--- config.mk ---
export PLATFORM = ihp-sg13g2
export DESIGN_NAME = uart_tx_framer
export DESIGN_NICKNAME = d
export VERILOG_FILES = /design/src/rtl/uart_tx_framer.sv
export SDC_FILE = /design/constraint.sdc
export NUM_CORES = 1
export LEC_CHECK = 0
export BUFFER_PORTS_ARGS = -buffer_cell sg13g2_buf_2
export CORE_AREA = 25 25 88 91
export CTS_CLUSTER_DIAMETER = 80
export DETAILED_ROUTE_END_ITERATION = 8
export DIE_AREA = 0 0 113 116
export PLACE_DENSITY = 0.73
export SLEW_MARGIN = 20
export SYNTH_ARGS = -nofsm -noshare
export SYNTH_HDL_FRONTEND = slang
export SYNTH_SLANG_ARGS = --single-unit
--- constraint.sdc ---
create_clock -name CLK -period 3.3 [get_ports CLK]
set_clock_uncertainty 0.2 [all_clocks]
set_input_delay 0.495 -clock CLK [delete_from_list [all_inputs] [get_ports CLK]]
set_output_delay 0.495 -clock CLK [all_outputs]
set_load 0.01 [all_outputs]
--- src/rtl/uart_tx_framer.sv ---
// Serial UART transmit framer: START, DATA_WIDTH bits LSB first, optional parity, STOP.
// TX_OUT/Busy are registered from the next-state decode so they change with the state.
module uart_tx_framer #(
  parameter int DATA_WIDTH = 8
) (
  input  logic                  CLK,
  input  logic                  RST,
  input  logic [DATA_WIDTH-1:0] P_DATA,
  input  logic                  Data_Valid,
  input  logic                  PAR_EN,
  input  logic                  PAR_TYP,
  output logic                  TX_OUT,
  output logic                  Busy
);
  localparam int CW = (DATA_WIDTH > 1) ? $clog2(DATA_WIDTH) : 1;
  localparam logic [CW-1:0] LAST = CW'(DATA_WIDTH - 1);

  typedef enum logic [2:0] {IDLE, START, DATA, PARITY, STOP} state_e;

  state_e                state_q, state_d;
  logic [CW-1:0]         cnt_q, cnt_d;
  logic [DATA_WIDTH-1:0] data_q, data_d;
  logic                  pen_q, pen_d;
  logic                  ptyp_q, ptyp_d;
  logic                  tx_q, tx_d;
  logic                  busy_q, busy_d;

  always_ff @(posedge CLK) begin
    if (!RST) begin
      state_q <= IDLE;
      cnt_q   <= '0;
      data_q  <= '0;
      pen_q   <= 1'b0;
      ptyp_q  <= 1'b0;
      tx_q    <= 1'b1;
      busy_q  <= 1'b0;
    end else begin
      state_q <= state_d;
      cnt_q   <= cnt_d;
      data_q  <= data_d;
      pen_q   <= pen_d;
      ptyp_q  <= ptyp_d;
      tx_q    <= tx_d;
      busy_q  <= busy_d;
    end
  end

  always_comb begin
    state_d = state_q;
    cnt_d   = cnt_q;
    data_d  = data_q;
    pen_d   = pen_q;
    ptyp_d  = ptyp_q;
    // Requests are only taken while the line is idle or sending the stop bit.
    if (Data_Valid && (state_q == IDLE || state_q == STOP)) begin
      data_d = P_DATA;
      pen_d  = PAR_EN;
      ptyp_d = PAR_TYP;
    end
    case (state_q)
      IDLE:    if (Data_Valid) state_d = START;
      START: begin
        state_d = DATA;
        cnt_d   = '0;
      end
      DATA: begin
        if (cnt_q == LAST) begin
          state_d = pen_q ? PARITY : STOP;
          cnt_d   = '0;
        end else begin
          cnt_d = cnt_q + 1'b1;
        end
      end
      PARITY:  state_d = STOP;
      STOP:    state_d = Data_Valid ? START : IDLE;
      default: state_d = IDLE;
    endcase
  end

  // Outputs decoded from the next state so the registered line tracks state_q.
  always_comb begin
    tx_d   = 1'b1;
    busy_d = 1'b1;
    case (state_d)
      IDLE:    busy_d = 1'b0;
      START:   tx_d   = 1'b0;
      DATA:    tx_d   = data_d[cnt_d];
      PARITY:  tx_d   = (^data_d) ^ ptyp_d;
      STOP:    tx_d   = 1'b1;
      default: busy_d = 1'b0;
    endcase
  end

  assign TX_OUT = tx_q;
  assign Busy   = busy_q;
endmodule

==> impl_metrics.py <==
metrics = {
    "synthesis": {
        "synth.top_cells.by_area": "dfrbpq_1 (44%), a21oi_1 (8.2%), mux2_1 (6.3%)",
        "syn-cell-area_um2": 2000,
        "avgSynthCellArea_um2": 15.8,
        "synth-seq-area-share_pct": 44.1,
        "syn_inst": 127,
        "yosysWarnings": 1,
        "ys_seq_elements": 18,
        "ys_types": 25,
        "yosys.area.top_type": "dfrbpq_1",
        "yosysTopAreaCellShare_pct": 44.1,
    },
    "routing": {
        "drtIter0Drc": 103,
        "wirelength_mm": 3.44,
        "vias": 930,
        "ant_nets": 0,
        "vias_per_cell": 5.60,
        "metal2_length_mm": 1.81,
        "wl_per_cell_um": 20.7,
        "routed-wl-metal3_mm": 1.50,
        "drtPass1Iterations": 4,
        "dr_wl_metal4_um": 137,
        "drcViolationCount": 0,
    },
    "sta": {
        "maxSlewViolCount": 0,
        "grt_setup_unrepaired": "false",
        "period_needed_ns": 1.75,
        "hold_viol": 0,
        "finalCritPeriodShare_pct": 53.1,
        "finalSetupViolCount": 0,
        "fin_tns_setup_ns": 0,
        "relSlewSlack_pct": 92.2,
        "drv_fanout": 0,
        "clock.fmax_mhz": 571,
        "tightest_slew_ns": 0.195,
    },
    "clocking": {
        "cts_resized": 0,
        "cts_setup_buffers": 0,
        "cts_hold_buffers": 0,
        "tritoncts": "done",
        "cts_buffers": 5,
        "clk-insertion-delay-late_ns": 0.18,
        "clock_tree.root_cell": "buf_2",
        "clkTransAtPathRegs_ns": 0.06,
        "htreeDepth": 2,
        "clock-sinks": 18,
        "cts_buffer_depth": 2,
    },
    "critical_path": {
        "crit_path_end_kind": "register",
        "crit_arrival_ns": 1.62,
        "reg2regPathDepth": 7,
        "cp_max_fo": 7,
        "cp.required_ns": 3.17,
        "path_class": "input port to register",
        "worstSetupStartpointType": "input port",
    },
    "pwr": {
        "ir_drop_uv": 1200,
        "powerDensity_nw_per_um2": 202,
        "p_leak_uw": 0.113,
        "intPower_uw": 376,
        "swShare_pct": 18.7,
        "combPwrFrac_pct": 15.0,
        "seqPwrFrac_pct": 68.3,
        "p_clk_share_pct": 16.7,
        "p_sw_uw": 86.1,
    },
    "floorplanning": {
        "pin_count": 15,
        "die_h_um": 116,
        "initial_utilization_pct": 49.9,
        "fp.dieW_um": 113,
        "fp.dieArea_um2": 13100,
        "tap_cells": 0,
        "row_count": 17,
        "core_area_um2": 4010,
    },
    "global_route": {
        "grt_pass1_wl_mm": 5.85,
        "grt_max_degree": 9,
        "antenna_found_initial": 0,
        "overflow": 0,
        "grt_pass1_vias": 977,
        "grt_usage_pct": 4.05,
    },
    "status": {
        "status": "finished, final reports clean",
    },
    "placement": {
        "gp_congestion": 0.482,
        "dp_cells": 159,
        "port-buffer-count": 14,
        "dpl.hpwl_mm": 2.74,
    },
    "final_layout": {
        "final_cells": 166,
        "drive_above_1_share_pct": 12.7,
        "n_antenna_cell": 0,
        "syn2layout_area_growth_pct": 14.4,
        "layout.nets": 179,
        "n_fill_cell": 238,
    },
    "hold_path": {
        "hold_class": "register to register",
        "whs_path_depth": 1,
    },
    "run": {
        "timing.max_cap.violations": 0,
    },
}
-- stage by stage --
stage / setup slack [ns] / util [%] / power (µW) / hold slack (ns) / instance area, µm²
global route: 1.46 / 57.1 / 485 / 0.148 / 2290
detailed placement: 1.36 / 55.7 / 388 / 0.106 / 2230
finish: 1.55 / 57.1 / 462 / 0.125 / 2290
CTS: 1.56 / 57.1 / 466 / 0.121 / 2290
floorplan: 1.65 / - / 373 / 0.0932 / 2120
global placement: 1.39 / 55.7 / 387 / 0.102 / 2230
-- path summary, 6_finish.rpt --
| kind | startpoint | endpoint | slack (ns) |
|---|---|---|---|
| hold reg to reg | state_q[2]$_SDFF_PN0_ | state_q[1]$_SDFF_PN0_ | 0.13 |
| hold / removal | state_q[2]$_SDFF_PN0_ | state_q[1]$_SDFF_PN0_ | 0.13 |
| setup / recovery | Data_Valid | TX_OUT$_SDFF_PN1_ | 1.55 |
| setup reg to reg | state_q[1]$_SDFF_PN0_ | TX_OUT$_SDFF_PN1_ | 1.56 |
-- registers in the layout, indices dropped and copies added (netlist names) --
| register | flops |
|---|---|
| ptyp_q | 1 |
| TX_OUT | 1 |
| data_q | 8 |
| cnt_q | 3 |
| Busy | 1 |
| pen_q | 1 |
| state_q | 3 |
-- logic make-up after synthesis --
group | count (synthesis) | synth area share, %
mux | 8 | 8.25
simple gates | 48 | 21.1
other cells | 1 | 0.363
buf+inv | 12 | 5.17
flops | 18 | 44.1
compound gates | 32 | 15.2
xor+xnor | 8 | 5.80
-- power groups by stage --
stage	combinational [µW]	sequential, µW	clock [µW]
3_3_place_gp	67.0	320	0
6_report	69.4	315	77.1
3_5_place_dp	68.7	320	0
5_1_grt	77.7	316	91.6
2_1_floorplan	55.6	318	0
4_1_cts	69.2	315	81.2
-- worst max-delay path: stages --
cell,delay [ns]
buf_2,0.06
nand2b_2,0.09
nor2_2,0.12
buf_1,0.21
mux2_1,0.21
mux4_1,0.19
a221oi_1,0.16
o21ai_1,0.08
-- Yosys cell counts --
library cell,count
nand2b_1,4
a221oi_1,2
a22oi_1,2
inv_1,5
nor2_1,7
buf_1,1
nor4_1,1
mux4_1,1
mux2_1,7
and4_1,1
nor2b_1,4
tiehi,1
o21ai_1,10
and2_1,8
buf_8,1
dfrbpq_1,18
nor2_2,1
buf_2,5
a21oi_1,18
nand2b_2,1
nand2_1,8
nand3_1,3
or2_1,6
xnor2_1,8
nor3_1,4
-- cell usage in the layout, fill, tap and decap left out --
| cell type | instances |
|---|---|
| mux4_1 | 1 |
| nor3_1 | 4 |
| nand2b_1 | 4 |
| a21oi_1 | 18 |
| nor2_2 | 1 |
| xnor2_1 | 8 |
| tiehi | 18 |
| a221oi_1 | 2 |
| nand2_1 | 8 |
| nor2_1 | 7 |
| buf_2 | 19 |
| and2_1 | 8 |
| nor2b_1 | 4 |
| o21ai_1 | 10 |
| dfrbpq_1 | 18 |
| mux2_1 | 7 |
| nand2b_2 | 1 |
| nor4_1 | 1 |
| or2_1 | 6 |
| nand3_1 | 3 |
| a22oi_1 | 2 |
| buf_1 | 8 |
| and4_1 | 1 |
| inv_1 | 7 |
-- cell type report --
cell class                 instances  area [µm²]  area share, %
timing repair buffer              22         185           8.08
clock inverter                     2        10.9          0.475
inverter                           5        27.2           1.19
clock buffer                       5        45.4           1.98
sequential                        18         882           38.5
tie                               18         131           5.71
multi-input combinational         96        1010           44.1
-- per-layer routing --
layer	share of wire, %	up-vias	track usage [%]
Metal3	43	19	6.13
Metal5	0	-	0
Metal4	4.0	0	0.211
Metal1	-	506	-
Metal2	52	405	10.3
(Power assumes the default switching activity.)
